$ cat src/rtl/mem_io_pkg.sv
// Shared definitions for the RAM preload/dump controller: FSM state encoding
// and the checksum width used when MEMIO_CHECKSUM_EN is defined.
package mem_io_pkg;

  typedef enum logic [2:0] {
    ST_LOAD     = 3'd0,
    ST_RUN      = 3'd1,
    ST_DUMP_RD  = 3'd2,
    ST_DUMP_OUT = 3'd3,
    ST_DONE     = 3'd4
  } state_t;

  localparam int CSUM_W = 16;

endpackage

$ cat src/rtl/stream_checksum.sv
// Modulo-2^SUM_W running sum of a data stream, with synchronous clear
// (dominant over enable) and per-beat accumulate enable.
module stream_checksum #(
  parameter int DATA_W = 8,
  parameter int SUM_W  = 16
) (
  input  logic              CLK,
  input  logic              clear,
  input  logic              en,
  input  logic [DATA_W-1:0] data,
  output logic [SUM_W-1:0]  sum
);

  // NOTE: state is updated with non-blocking assignments so every flop samples
  // pre-edge values regardless of process ordering.
  always_ff @(posedge CLK) begin
    if (clear) begin
      sum <= '0;
    end else if (en) begin
      sum <= sum + SUM_W'(data);
    end
  end

endmodule

$ cat src/rtl/mem_preload_dump_ctrl.sv
// Streams an image into RAM after reset (holding the CPU in reset), then dumps
// every location on request. Optional MEMIO_CHECKSUM_EN adds load/dump sums.
module mem_preload_dump_ctrl
  import mem_io_pkg::*;
#(
  parameter int DATA_W = 8,
  parameter int ADDR_W = 8,
  parameter int DEPTH  = 256
) (
  input  logic              CLK,
  input  logic              RESET,
  input  logic              load_valid,
  input  logic [DATA_W-1:0] load_data,
  input  logic              load_last,
  output logic              load_ready,
  input  logic              dump_start,
  output logic              dump_valid,
  output logic [DATA_W-1:0] dump_data,
  output logic [ADDR_W-1:0] dump_addr,
  input  logic              dump_ready,
  output logic              dump_done,
  output logic              mem_we,
  output logic [ADDR_W-1:0] mem_addr,
  output logic [DATA_W-1:0] mem_wdata,
  input  logic [DATA_W-1:0] mem_rdata,
  output logic              cpu_hold,
  output logic              busy
`ifdef MEMIO_CHECKSUM_EN
  ,
  output logic [CSUM_W-1:0] load_sum,
  output logic [CSUM_W-1:0] dump_sum
`endif
);

  localparam logic [ADDR_W-1:0] LAST_ADDR = ADDR_W'(DEPTH - 1);

  state_t            state, state_nx;
  logic [ADDR_W-1:0] ptr, ptr_nx;
  logic              at_last;
  logic              load_beat;
  logic              dump_beat;
  logic              start_ok;

  assign at_last   = (ptr == LAST_ADDR);
  assign load_beat = load_valid & load_ready;
  assign dump_beat = dump_valid & dump_ready;
  assign start_ok  = dump_start & ((state == ST_RUN) | (state == ST_DONE));

  always_ff @(posedge CLK) begin
    if (RESET) begin
      state     <= ST_LOAD;
      ptr       <= '0;
      dump_data <= '0;
      dump_addr <= '0;
    end else begin
      state <= state_nx;
      ptr   <= ptr_nx;
      if (state == ST_DUMP_RD) begin
        dump_data <= mem_rdata;
        dump_addr <= ptr;
      end
    end
  end

  // NOTE: every output and next-state variable gets a default before the case,
  // so no path leaves one unassigned and no latch is inferred.
  always_comb begin
    state_nx   = state;
    ptr_nx     = ptr;
    load_ready = 1'b0;
    mem_we     = 1'b0;
    mem_addr   = ptr;
    mem_wdata  = '0;
    dump_valid = 1'b0;
    dump_done  = 1'b0;
    cpu_hold   = 1'b0;
    busy       = 1'b0;

    case (state)
      ST_LOAD: begin
        load_ready = 1'b1;
        cpu_hold   = 1'b1;
        busy       = 1'b1;
        if (load_valid) begin
          mem_we    = 1'b1;
          mem_wdata = load_data;
          if (load_last || at_last) begin
            state_nx = ST_RUN;
            ptr_nx   = '0;
          end else begin
            ptr_nx = ptr + ADDR_W'(1);
          end
        end
      end

      ST_RUN, ST_DONE: begin
        // Present address 0 early so the synchronous RAM has it ready in DUMP_RD.
        mem_addr = '0;
        if (dump_start) begin
          state_nx = ST_DUMP_RD;
          ptr_nx   = '0;
        end
      end

      ST_DUMP_RD: begin
        busy     = 1'b1;
        state_nx = ST_DUMP_OUT;
      end

      ST_DUMP_OUT: begin
        busy       = 1'b1;
        dump_valid = 1'b1;
        if (dump_ready) begin
          if (at_last) begin
            state_nx  = ST_DONE;
            dump_done = 1'b1;
          end else begin
            // Read-ahead: the next address goes out with the handshake.
            ptr_nx   = ptr + ADDR_W'(1);
            mem_addr = ptr_nx;
            state_nx = ST_DUMP_RD;
          end
        end
      end

      default: begin
        state_nx = ST_LOAD;
        ptr_nx   = '0;
      end
    endcase
  end

`ifdef MEMIO_CHECKSUM_EN
  stream_checksum #(
    .DATA_W (DATA_W),
    .SUM_W  (CSUM_W)
  ) u_load_sum (
    .CLK   (CLK),
    .clear (RESET),
    .en    (load_beat),
    .data  (load_data),
    .sum   (load_sum)
  );

  stream_checksum #(
    .DATA_W (DATA_W),
    .SUM_W  (CSUM_W)
  ) u_dump_sum (
    .CLK   (CLK),
    .clear (RESET | start_ok),
    .en    (dump_beat),
    .data  (dump_data),
    .sum   (dump_sum)
  );
`else
  logic unused_ok;
  assign unused_ok = load_beat ^ dump_beat ^ start_ok;
`endif

endmodule

$ cat config.mk
export PLATFORM = asap7
export DESIGN_NAME = mem_preload_dump_ctrl
export DESIGN_NICKNAME = d
export VERILOG_FILES = /design/src/rtl/mem_io_pkg.sv /design/src/rtl/stream_checksum.sv /design/src/rtl/mem_preload_dump_ctrl.sv
export SDC_FILE = /design/constraint.sdc
export NUM_CORES = 1
export LEC_CHECK = 0
export ABC_AREA = 0
export BUFFER_PORTS_ARGS = -buffer_cell BUFx2_ASAP7_75t_R
export CAP_MARGIN = 20
export CORE_UTILIZATION = 30
export CORNER = BC
export CTS_BUF_LIST = BUFx8_ASAP7_75t_R BUFx16f_ASAP7_75t_R
export DETAILED_ROUTE_END_ITERATION = 8
export GPL_TIMING_DRIVEN = 0
export HOLD_SLACK_MARGIN = 8.0
export SYNTH_ARGS = -nofsm -noshare
export SYNTH_HDL_FRONTEND = slang
export SYNTH_SLANG_ARGS = --single-unit
export TNS_END_PERCENT = 100
$ cat constraint.sdc
# times in ps, capacitances in fF
create_clock -name CLK -period 260 [get_ports CLK]
set_clock_uncertainty 20 [all_clocks]
set_input_delay 13 -clock CLK [delete_from_list [all_inputs] [get_ports CLK]]
set_output_delay 13 -clock CLK [all_outputs]
set_load 5 [all_outputs]
==> metrics.md, run 1 <==
| Metric | Value |
|---|---|
| Final Max Slew Viols | `0` |
| Multi-input combinational cell area | `14.7 um2` |
| Vias per inst | `between 6 and 7` |
| Required @ worst endpoint | `227 ps` |
| Die Y | `between 10 and 15 um` |
| Die footprint | `127 um2` |
| Clk sinks | `27` |
| Synth-to-Final Area Change | `37.0%` |
| ANT cells | `0` |
| DR pass1 iterations | `3` |
| H-tree lvl count | `1` |
| Filler cell count | `470` |
| PD cells | `between 15000 and 20000 mW/mm2` |
| Failing checks | `setup timing` |
| Worst VDD drop | `between 4 and 5 mV` |
| GPL Wtd Cong | `0.508` |
| DR iter-0 viols | `56` |
| Final WL | `626 um` |
| Max-Cap Viols | `0` |
| Vias in the first global route | `~2100` |
| Crit. Startpoint | `ptr[2]` |
| Share of cells above drive strength 1 | `0.531` |
| Dpl ws | `~21 ps` |
| DP HPWL | `464 um` |
| DR DRC count | `0` |
| Synth async-reset ratio | `0` |
| Synth top area share | `0.305` |
| Initial Util | `0.304` |
| Antenna viol nets, final | `0` |
| Routed length per instance | `approximately 1.6 um` |
| Sw Share | `0.374` |
| Comb pwr share | `0.504` |
| Clock root cell | `BUFx8` |
| Reg-to-reg startpoint | `state[2]` |
| Design area | `35.3 um2` |
| CTS tree | `done` |
| Vias post-DR | `around 2400` |
| I/O pins | `60` |
| Int Pwr | `~0.0004 W` |
| Chip width | `around 11 um` |
| All-layer global routing usage | `0.0589` |
| Cell variety after synth | `34` |
| CTS Buffer Depth | `2` |
| Final worst path period share | `1.01` |
| Mapped cell area | `25.8 um2` |
| Status | `finished with violations` |
| Static Leak | `24.8 nW` |
| Synthesized flop and latch total | `27` |
| Number of warnings issued by yosys | `1` |
| Most frequent cells in the layout | `BUFx2, INVx1, DFFHQNx1, OA211x2, AND3x1` |
| Most frequently used flop master after synthesis | `DFFHQNx1` |
| Final Worst Setup Slack | `-3.32 ps` |
| Slew HR | `0.866` |
| Avg Inst Size Synth | `0.116 um2` |
| Clk slew on worst S/H paths | `16 ps` |
| CP max FO | `4` |
| Core Area | `around 85 um2` |
| Main area contributors after synthesis | `DFFHQNx1, OA211x2, AND3x1` |
| Sequential fraction of the synthesis area | `0.305` |
| Total grt overflow | `0` |
| Unrepaired setup endpoints after global routing | `true` |
| Clock share of power | `0.167` |
| Area after DPL | `32.0 um2` |
| Num rows | `34` |
| Worst-Margin Slew | `42.9 ps` |
| Worst-skew pair later-pin latency | `36 ps` |
| Hold Path Class | `input port to flop` |
| FF/Latch Area | `7.87 um2` |
| Cell taking the most area after synthesis | `DFFHQNx1` |
| Fin crit period | `263 ps` |
| Commonest non-fill, non-tap cell in the layout | `BUFx2` |
| Post-Syn Instances | `between 200 and 250` |
| Mapped Nets | `245` |
| Crit. End Element | `output port` |
| Hold wc startpoint | `RESET` |
| Final setup fails | `3` |
| Clock buffer count from CTS | `3` |
| Critical Path AT | `230 ps` |
| Port Buffer Count | `between 50 and 60` |
| Sequential power share | `0.329` |
| Largest net degree at the start of global routing | `15` |
| Psw | `approximately 0.00023 W` |
| Max Clk Rate | `between 3000 and 4000 MHz` |
| CP startpoint kind | `flop` |
| Final net count | `341` |
| First-pass GRT wire length | `roughly 970 um` |
| Crit Path Class | `flop to output port` |
| Final hold viol count | `0` |
==> state kept, by name, indices dropped and copies added (netlist names) <==
name	cells
dump_addr	8
dump_data	8
ptr	8
state	3
==> path summary, 6_finish.rpt <==
kind                  end  slack (ps)  cells after the start
max           mem_addr[5]          -3                      7
min          dump_data[2]           8                      4
max reg2reg        ptr[6]          21                     10
min reg2reg  dump_addr[1]          32                      2
==> cells in the mapped netlist (5+ instances only) <==
library cell  count
OR3x1            18
OA211x2          25
NAND2x1          12
BUFx2            11
OA21x2           10
AO21x1           14
INVx1            32
DFFHQNx1         27
OAI21x1           6
NOR2x1            5
AND3x1           20
==> area by class of cell <==
| type | instances | share of cell area |
|---|---|---|
| multi-input cells | 143 | 0.415 |
| flip-flops and latches | 27 | 0.223 |
| repair buffers | 92 | 0.198 |
| well taps | 68 | 0.0561 |
| plain buffers | 19 | 0.0508 |
| inverters | 33 | 0.0417 |
| clock buffers | 3 | 0.0149 |
| clock inverters | 1 | 0.00124 |
==> cells by family (layout without fill, tap and decap cells) <==
kind of cell	after synthesis	count (layout)	synth area share
AO/OA/AOI/OAI	61	61	0.258
XOR/XNOR	4	4	0.0249
buffers and inverters	53	148	0.128
flip-flops	27	27	0.305
AND/OR/NAND/NOR	78	78	0.283
==> layer usage <==
layer	part of all wire	vias up	routed length [um]	track usage
M7	0	-	0	0
M6	0	0	0	0
M5	0.061	0	38	0.0248
M2	0.39	1232	242	0.138
M1	-	958	-	-
M4	0.10	39	63	0.0194
M3	0.45	154	281	0.107
==> critical path: stages (launching register included) <==
cell and delay [ps]:
DFFHQNx1 46, OR5x1 37, BUFx6f 15, OR2x6 19, OA211x2 25, AO21x1 17
AO21x1 17, BUFx3 17
==> power groups by stage <==
stage	clock network (W)	logic [W]	registers, W
final	0.000104	0.000314	0.000205
after global routing	0.000110	0.000326	0.000206
after CTS	0.000106	0.000315	0.000205
after detailed placement	0	0.000301	0.000210
after global placement	0	0.000300	0.000210
after floorplan	0	0.000240	0.000209
==> through the flow <==
stage | setup TNS [ps] | total power, W | hold slack (ps) | util | cells
CTS | -13.6 | 0.000626 | 8.85 | 0.410 | 380
finish | -8.75 | 0.000622 | 8.44 | 0.417 | 386
floorplan | 0 | 0.000449 | 2.97 | - | 223
global route | -21.4 | 0.000642 | 10.6 | 0.417 | 386
global placement | 0 | 0.000510 | 23.1 | 0.377 | 349
detailed placement | 0 | 0.000511 | 23.6 | 0.377 | 349
==> what timing repair did <==
action | 4_1_cts | 5_1_grt
pin swaps | 3 | 2
setup buffers | 6 | 7
gates resized for setup | 6 | 1
setup endpoints to repair | 7 | 7
hold buffers | 21 | 0
hold endpoints to repair | 11 | 0
Note: power is estimated with default switching activity, not from simulation.
==> run 2: changes to the inputs <==
- BUFFER_PORTS_ARGS: -buffer_cell BUFx2_ASAP7_75t_R -> unset
- CORE_UTILIZATION: 30 -> 35
- DONT_BUFFER_PORTS: unset -> 1
- clock period: 260 -> 290 ps (I/O delays scaled with it)
==> metrics.md, run 2 (same netlist as run 1, synthesis figures left out) <==
| Metric | Value |
|---|---|
| Status | `complete, no violations` |
| Clk sinks | `27 (unchanged)` |
| GPL Wtd Cong | `0.518 (+2.0%)` |
| Chip width | `10.6 um (-6.1%)` |
| Slew HR | `0.866 (about the same)` |
| Design area | `30.8 um2 (-13%)` |
| Static Leak | `21.3 nW (-14%)` |
| All-layer global routing usage | `0.0650 (+0.00605)` |
| Hold wc startpoint | `RESET` |
| Setup bufs post-CTS | `0 (-6)` |
| Fin crit period | `278 ps` |
| CTS tree | `done` |
| ANT cells | `0 (unchanged)` |
| Reg-to-reg startpoint | `ptr[1]` |
| R2r setup slk | `47 ps (+26 ps)` |
| Final Max Slew Viols | `0 (unchanged)` |
| Antenna viol nets, final | `0 (unchanged)` |
| Reg-to-reg endpoint | `ptr[6]` |
| Worst-skew pair later-pin latency | `37 ps (about the same)` |
| Crit Path Class | `flop to output port` |
| Final WL | `600 um (-4.2%)` |
| CTS Buffer Depth | `2 (unchanged)` |
| Die Y | `10.6 um (-6.1%)` |
| Psw | `0.000207 W (-11%)` |
| Routed length per instance | `1.87 um (+15%)` |
| Area after DPL | `27.6 um2 (-14%)` |
| Hold EP | `ptr[6]` |
| Clock share of power | `0.229 (+0.062)` |
| CP startpoint kind | `flop` |
| Max Clk Rate | `3590 MHz` |
| Required @ worst endpoint | `256 ps (+28 ps)` |
| Vias per inst | `6.63 (+7.3%)` |
| Die footprint | `112 um2 (-12%)` |
| DR pass1 iterations | `3 (unchanged)` |
| Core Area | `71.4 um2 (-16%)` |
| DR DRC count | `0 (unchanged)` |
| Unrepaired setup endpoints after global routing | `false` |
| Clk slew on worst S/H paths | `16 ps (about the same)` |
| Sw Share | `0.369 (-0.00551)` |
| Port Buffer Count | `0 (-100%)` |
| Max-Cap Viols | `0 (unchanged)` |
| Final setup fails | `0 (-3)` |
| Clock root cell | `BUFx8` |
| PD cells | `18200 mW/mm2 (+3.4%)` |
| CP max FO | `10 (+6)` |
| Share of cells above drive strength 1 | `0.429 (-0.103)` |
| First-pass GRT wire length | `937 um (-2.9%)` |
| Final Worst Setup Slack | `11.5 ps (+14.9 ps)` |
| Vias post-DR | `2127 (-11%)` |
| DR iter-0 viols | `39 (-30%)` |
| DP HPWL | `438 um (-5.5%)` |
| Final hold viol count | `0 (unchanged)` |
| Worst-Margin Slew | `42.7 ps (-0.205 ps)` |
| Setup TNS | `0 ps (+8.75 ps)` |
| Hold Path Depth | `5 (+1)` |
| Total grt overflow | `0 (unchanged)` |
| Largest net degree at the start of global routing | `17 (+2)` |
| Crit. End Element | `output port` |
| Commonest non-fill, non-tap cell in the layout | `BUFx2` |
| I/O pins | `60 (unchanged)` |
| Critical Path AT | `244 ps (+14 ps)` |
| Post-CTS sizing | `0 (-6)` |
| Int Pwr | `0.000354 W (-9.2%)` |
| Final worst path period share | `0.960` |
| Hold Path Class | `input port to flop` |
| Sequential power share | `0.327 (-0.002)` |
| Filler cell count | `387 (-18%)` |
| Num rows | `31 (-8.8%)` |
| CTS Hold Bufs | `32 (+52%)` |
| Top flop regs | `dump_addr (8), dump_data (8), ptr (8)` |
| H-tree lvl count | `1 (unchanged)` |
| Synth-to-Final Area Change | `19.3%` |
| Vias in the first global route | `2014 (-5.0%)` |
| Clock buffer count from CTS | `3 (unchanged)` |
| Final net count | `282 (-17%)` |
| Worst-case reg-to-reg path depth | `9 (-1)` |
| Most frequent cells in the layout | `BUFx2, INVx1, DFFHQNx1, OA211x2, AND3x1` |
| Dpl ws | `51.7 ps (+30.7 ps)` |
| Initial Util | `0.361 (+0.0569)` |
| Comb pwr share | `0.444 (-0.060)` |
| Crit. Startpoint | `state[2]` |
| Worst VDD drop | `4.90 mV (+20%)` |
==> run 2: cell types whose count changed in the layout (fill, tap and decap cells not counted) <==
cell | before | now
AND2x2 | 3 | 4
AND2x4 | 1 | 0
BUFx16f | 0 | 1
BUFx2 | 88 | 43
BUFx3 | 17 | 4
BUFx4f | 0 | 1
BUFx6f | 6 | 4
INVx1 | 33 | 32
INVx2 | 0 | 1
INVx3 | 1 | 0
==> run 2: routing by layer <==
metal	GRT usage	routed length, um
M5	0.0228	35
M7	0	0
M4	0.0277	74
M2	0.144	226
M3	0.123	264
M6	0	0
==> run 2: layout make-up <==
type / instances / area [um2] / area share
multi-input combinational: 143 / 14.6 / 0.474
tap: 62 / 1.81 / 0.0588
buffer: 20 / 1.85 / 0.0602
clock buffer: 4 / 0.846 / 0.0275
sequential: 27 / 7.87 / 0.256
timing repair buffer: 32 / 2.33 / 0.0758
inverter: 33 / 1.46 / 0.0474
==> run 2: power groups by stage <==
stage	logic (W)	registers (W)	clock network, W
after floorplan	0.000215	0.000187	0
after global placement	0.000233	0.000188	0
after detailed placement	0.000234	0.000188	0
after CTS	0.000249	0.000183	0.000130
after global routing	0.000259	0.000184	0.000133
final	0.000249	0.000183	0.000129
==> run 2: worst max-delay path, cell delays in order, from the launching register on <==
cell      delay (ps)
DFFHQNx1          40
BUFx6f            18
INVx1             10
OR3x2             33
INVx2             16
BUFx3             26
OA21x2            19
OA21x2            16
AO21x1            24
==> run 2: how the worst max path moves through the flow <==
stage	to	slack (ps)	cells past startpoint
after CTS	mem_addr[4]	12	8
final	mem_addr[4]	12	8
after global placement	state[2]	52	7
after floorplan	mem_addr[5]	64	7
after global routing	mem_addr[4]	5	8
after detailed placement	state[2]	52	7
==> run 2: stage by stage <==
step           hold slack, ps  std cells  power, W   util
4_1_cts                  9.05        321  0.000563  0.431
6_report                 9.40        321  0.000560  0.431
3_5_place_dp             5.99        285  0.000422  0.386
3_3_place_gp             5.55        285  0.000421  0.386
2_1_floorplan            4.47        223  0.000403      -
5_1_grt                  11.1        321  0.000576  0.431
==> run 3: changes to the inputs <==
- BUFFER_PORTS_ARGS: unset -> -buffer_cell BUFx2_ASAP7_75t_R
- DONT_BUFFER_PORTS: 1 -> unset
==> metrics.md, run 3 (same netlist as run 1, synthesis figures left out) <==
| Metric | Value |
|---|---|
| Status | `complete, no violations` |
| Clock root cell | `BUFx8` |
| DR DRC count | `0 (unchanged)` |
| Synth-to-Final Area Change | `32.6%` |
| Worst-skew pair later-pin latency | `36 ps (about the same)` |
| Hold Path Depth | `4 (-1)` |
| Setup TNS | `0 ps (unchanged)` |
| Largest net degree at the start of global routing | `17 (unchanged)` |
| Die footprint | `112 um2 (unchanged)` |
| Static Leak | `23.2 nW (+9.2%)` |
| Final hold viol count | `0 (unchanged)` |
| DR pass1 iterations | `2 (-1)` |
| All-layer global routing usage | `0.0657 (+0.000745)` |
| First-pass GRT wire length | `965 um (+3.0%)` |
| Initial Util | `0.361 (unchanged)` |
| Clk sinks | `27 (unchanged)` |
| Final setup fails | `0 (unchanged)` |
| Clk slew on worst S/H paths | `15 ps (about the same)` |
| Total grt overflow | `0 (unchanged)` |
| Vias post-DR | `2299 (+8.1%)` |
| Num rows | `31 (unchanged)` |
| Share of cells above drive strength 1 | `0.516 (+0.0878)` |
| Slew HR | `0.865 (-0.00122)` |
| H-tree lvl count | `1 (unchanged)` |
| Vias in the first global route | `2141 (+6.3%)` |
| Hold Path Class | `input port to flop` |
| Clock buffer count from CTS | `3 (unchanged)` |
| PD cells | `17100 mW/mm2 (-5.9%)` |
| Critical Path AT | `247 ps (+3 ps)` |
| Cells along the critical path | `BUFx6f -> OR5x1 -> BUFx6f -> OR2x6 -> OA211x2 -> AO21x1 -> AO21x1 -> BUFx2` |
| Family with the most delay on the worst path | `compound AO/OA/AOI/OAI gates` |
| Worst VDD drop | `6.03 mV (+23%)` |
| Antenna viol nets, final | `0 (unchanged)` |
| Total power | `0.000586 W (+4.5%)` |
| ANT cells | `0 (unchanged)` |
| Final Worst Setup Slack | `8.58 ps (-2.96 ps)` |
| Crit. End Element | `output port` |
| Max Clk Rate | `3550 MHz (-1.1%)` |
| DR iter-0 viols | `23 (-41%)` |
| Routed length per instance | `1.65 um (-11%)` |
| Dpl ws | `49.8 ps (-1.92 ps)` |
| Crit Path Class | `flop to output port` |
| Core Area | `71.4 um2 (unchanged)` |
| CP max stage cell | `DFFHQNx1` |
| Commonest non-fill, non-tap cell in the layout | `BUFx2` |
| Critical Path Max Stage Delay | `38 ps (-2 ps)` |
| Fin crit period | `281 ps (+2.96 ps)` |
| Die Y | `10.6 um (unchanged)` |
| Final WL | `609 um (+1.5%)` |
| CP startpoint kind | `flop` |
| Final net count | `329 (+17%)` |
| Filler cell count | `439 (+13%)` |
| Final worst path period share | `0.970 (+0.0102)` |
| Final Max Slew Viols | `0 (unchanged)` |
| Port Buffer Count | `58 (+58)` |
| CTS Buffer Depth | `2 (unchanged)` |
| Vias per inst | `6.25 (-5.7%)` |
| GPL Wtd Cong | `0.517 (-0.29%)` |
| CP max FO | `9 (-1)` |
| Most frequent cells in the layout | `BUFx2, INVx1, DFFHQNx1, OA211x2, AND3x1` |
| Max-Cap Viols | `0 (unchanged)` |
| Required @ worst endpoint | `256 ps (about the same)` |
| Worst Path Buf+Inv | `3 (-1)` |
| I/O pins | `60 (unchanged)` |
| DP HPWL | `462 um (+5.3%)` |
| Top flop regs | `dump_addr (8), dump_data (8), ptr (8)` |
| Crit path depth | `8 (unchanged)` |
| CTS tree | `done` |
| Unrepaired setup endpoints after global routing | `false` |
| Chip width | `10.6 um (unchanged)` |
| Worst-Margin Slew | `43.1 ps (+0.389 ps)` |
| Worst-case reg-to-reg path depth | `8 (-1)` |
## run 3: area by class of cell
cell class              instances  area [um2]  share of cell area
inverters                      33        1.46              0.0426
plain buffers                  20        1.85              0.0542
repair buffers                 79        5.76               0.168
well taps                      62        1.81              0.0529
flip-flops and latches         27        7.87               0.230
multi-input cells             143        14.6               0.427
clock buffers                   4       0.846              0.0247
## run 3: per-layer routing
| layer | global-route usage | routed length, um | share of wire | vias up |
|---|---|---|---|---|
| M1 | - | - | - | 934 |
| M2 | 0.150 | 252 | 0.41 | 1203 |
| M3 | 0.126 | 279 | 0.46 | 123 |
| M4 | 0.0219 | 47 | 0.077 | 39 |
| M5 | 0.0205 | 29 | 0.048 | 0 |
| M6 | 0 | 0 | 0 | 0 |
| M7 | 0 | 0 | 0 | - |
## run 3: metrics by stage
stage / std cells / hold WS [ps] / cell area, um2 / util
floorplan: 223 / 4.47 / 25.8 / -
global placement: 343 / 24.8 / 31.8 / 0.445
detailed placement: 343 / 25.6 / 31.8 / 0.445
CTS: 368 / 10.1 / 34.2 / 0.479
global route: 368 / 12.3 / 34.2 / 0.479
finish: 368 / 10.4 / 34.2 / 0.479
## run 3: worst min-delay path, cell delays in order
cell     delay [ps]
BUFx2            10
BUFx2            12
INVx1            12
OA211x2          29
## run 3: timing repair
item,CTS,global route
hold buffers,21,0
gates resized for setup,0,0
setup buffers,0,0
hold endpoints to repair,11,0
## run 3: worst paths after layout
check	startpoint	endpoint	slack [ps]
max	ptr[1]	mem_addr[5]	9
min	RESET	dump_data[3]	10
max reg2reg	ptr[1]	ptr[6]	58
min reg2reg	dump_data[3]	dump_data[3]	32
## run 3: where the power goes
group | internal [W] | switching (W)
Clock | 0.0000782 | 0.0000498
Combinational | 0.000123 | 0.000152
Sequential | 0.000173 | 0.0000104
Total | 0.000374 | 0.000212
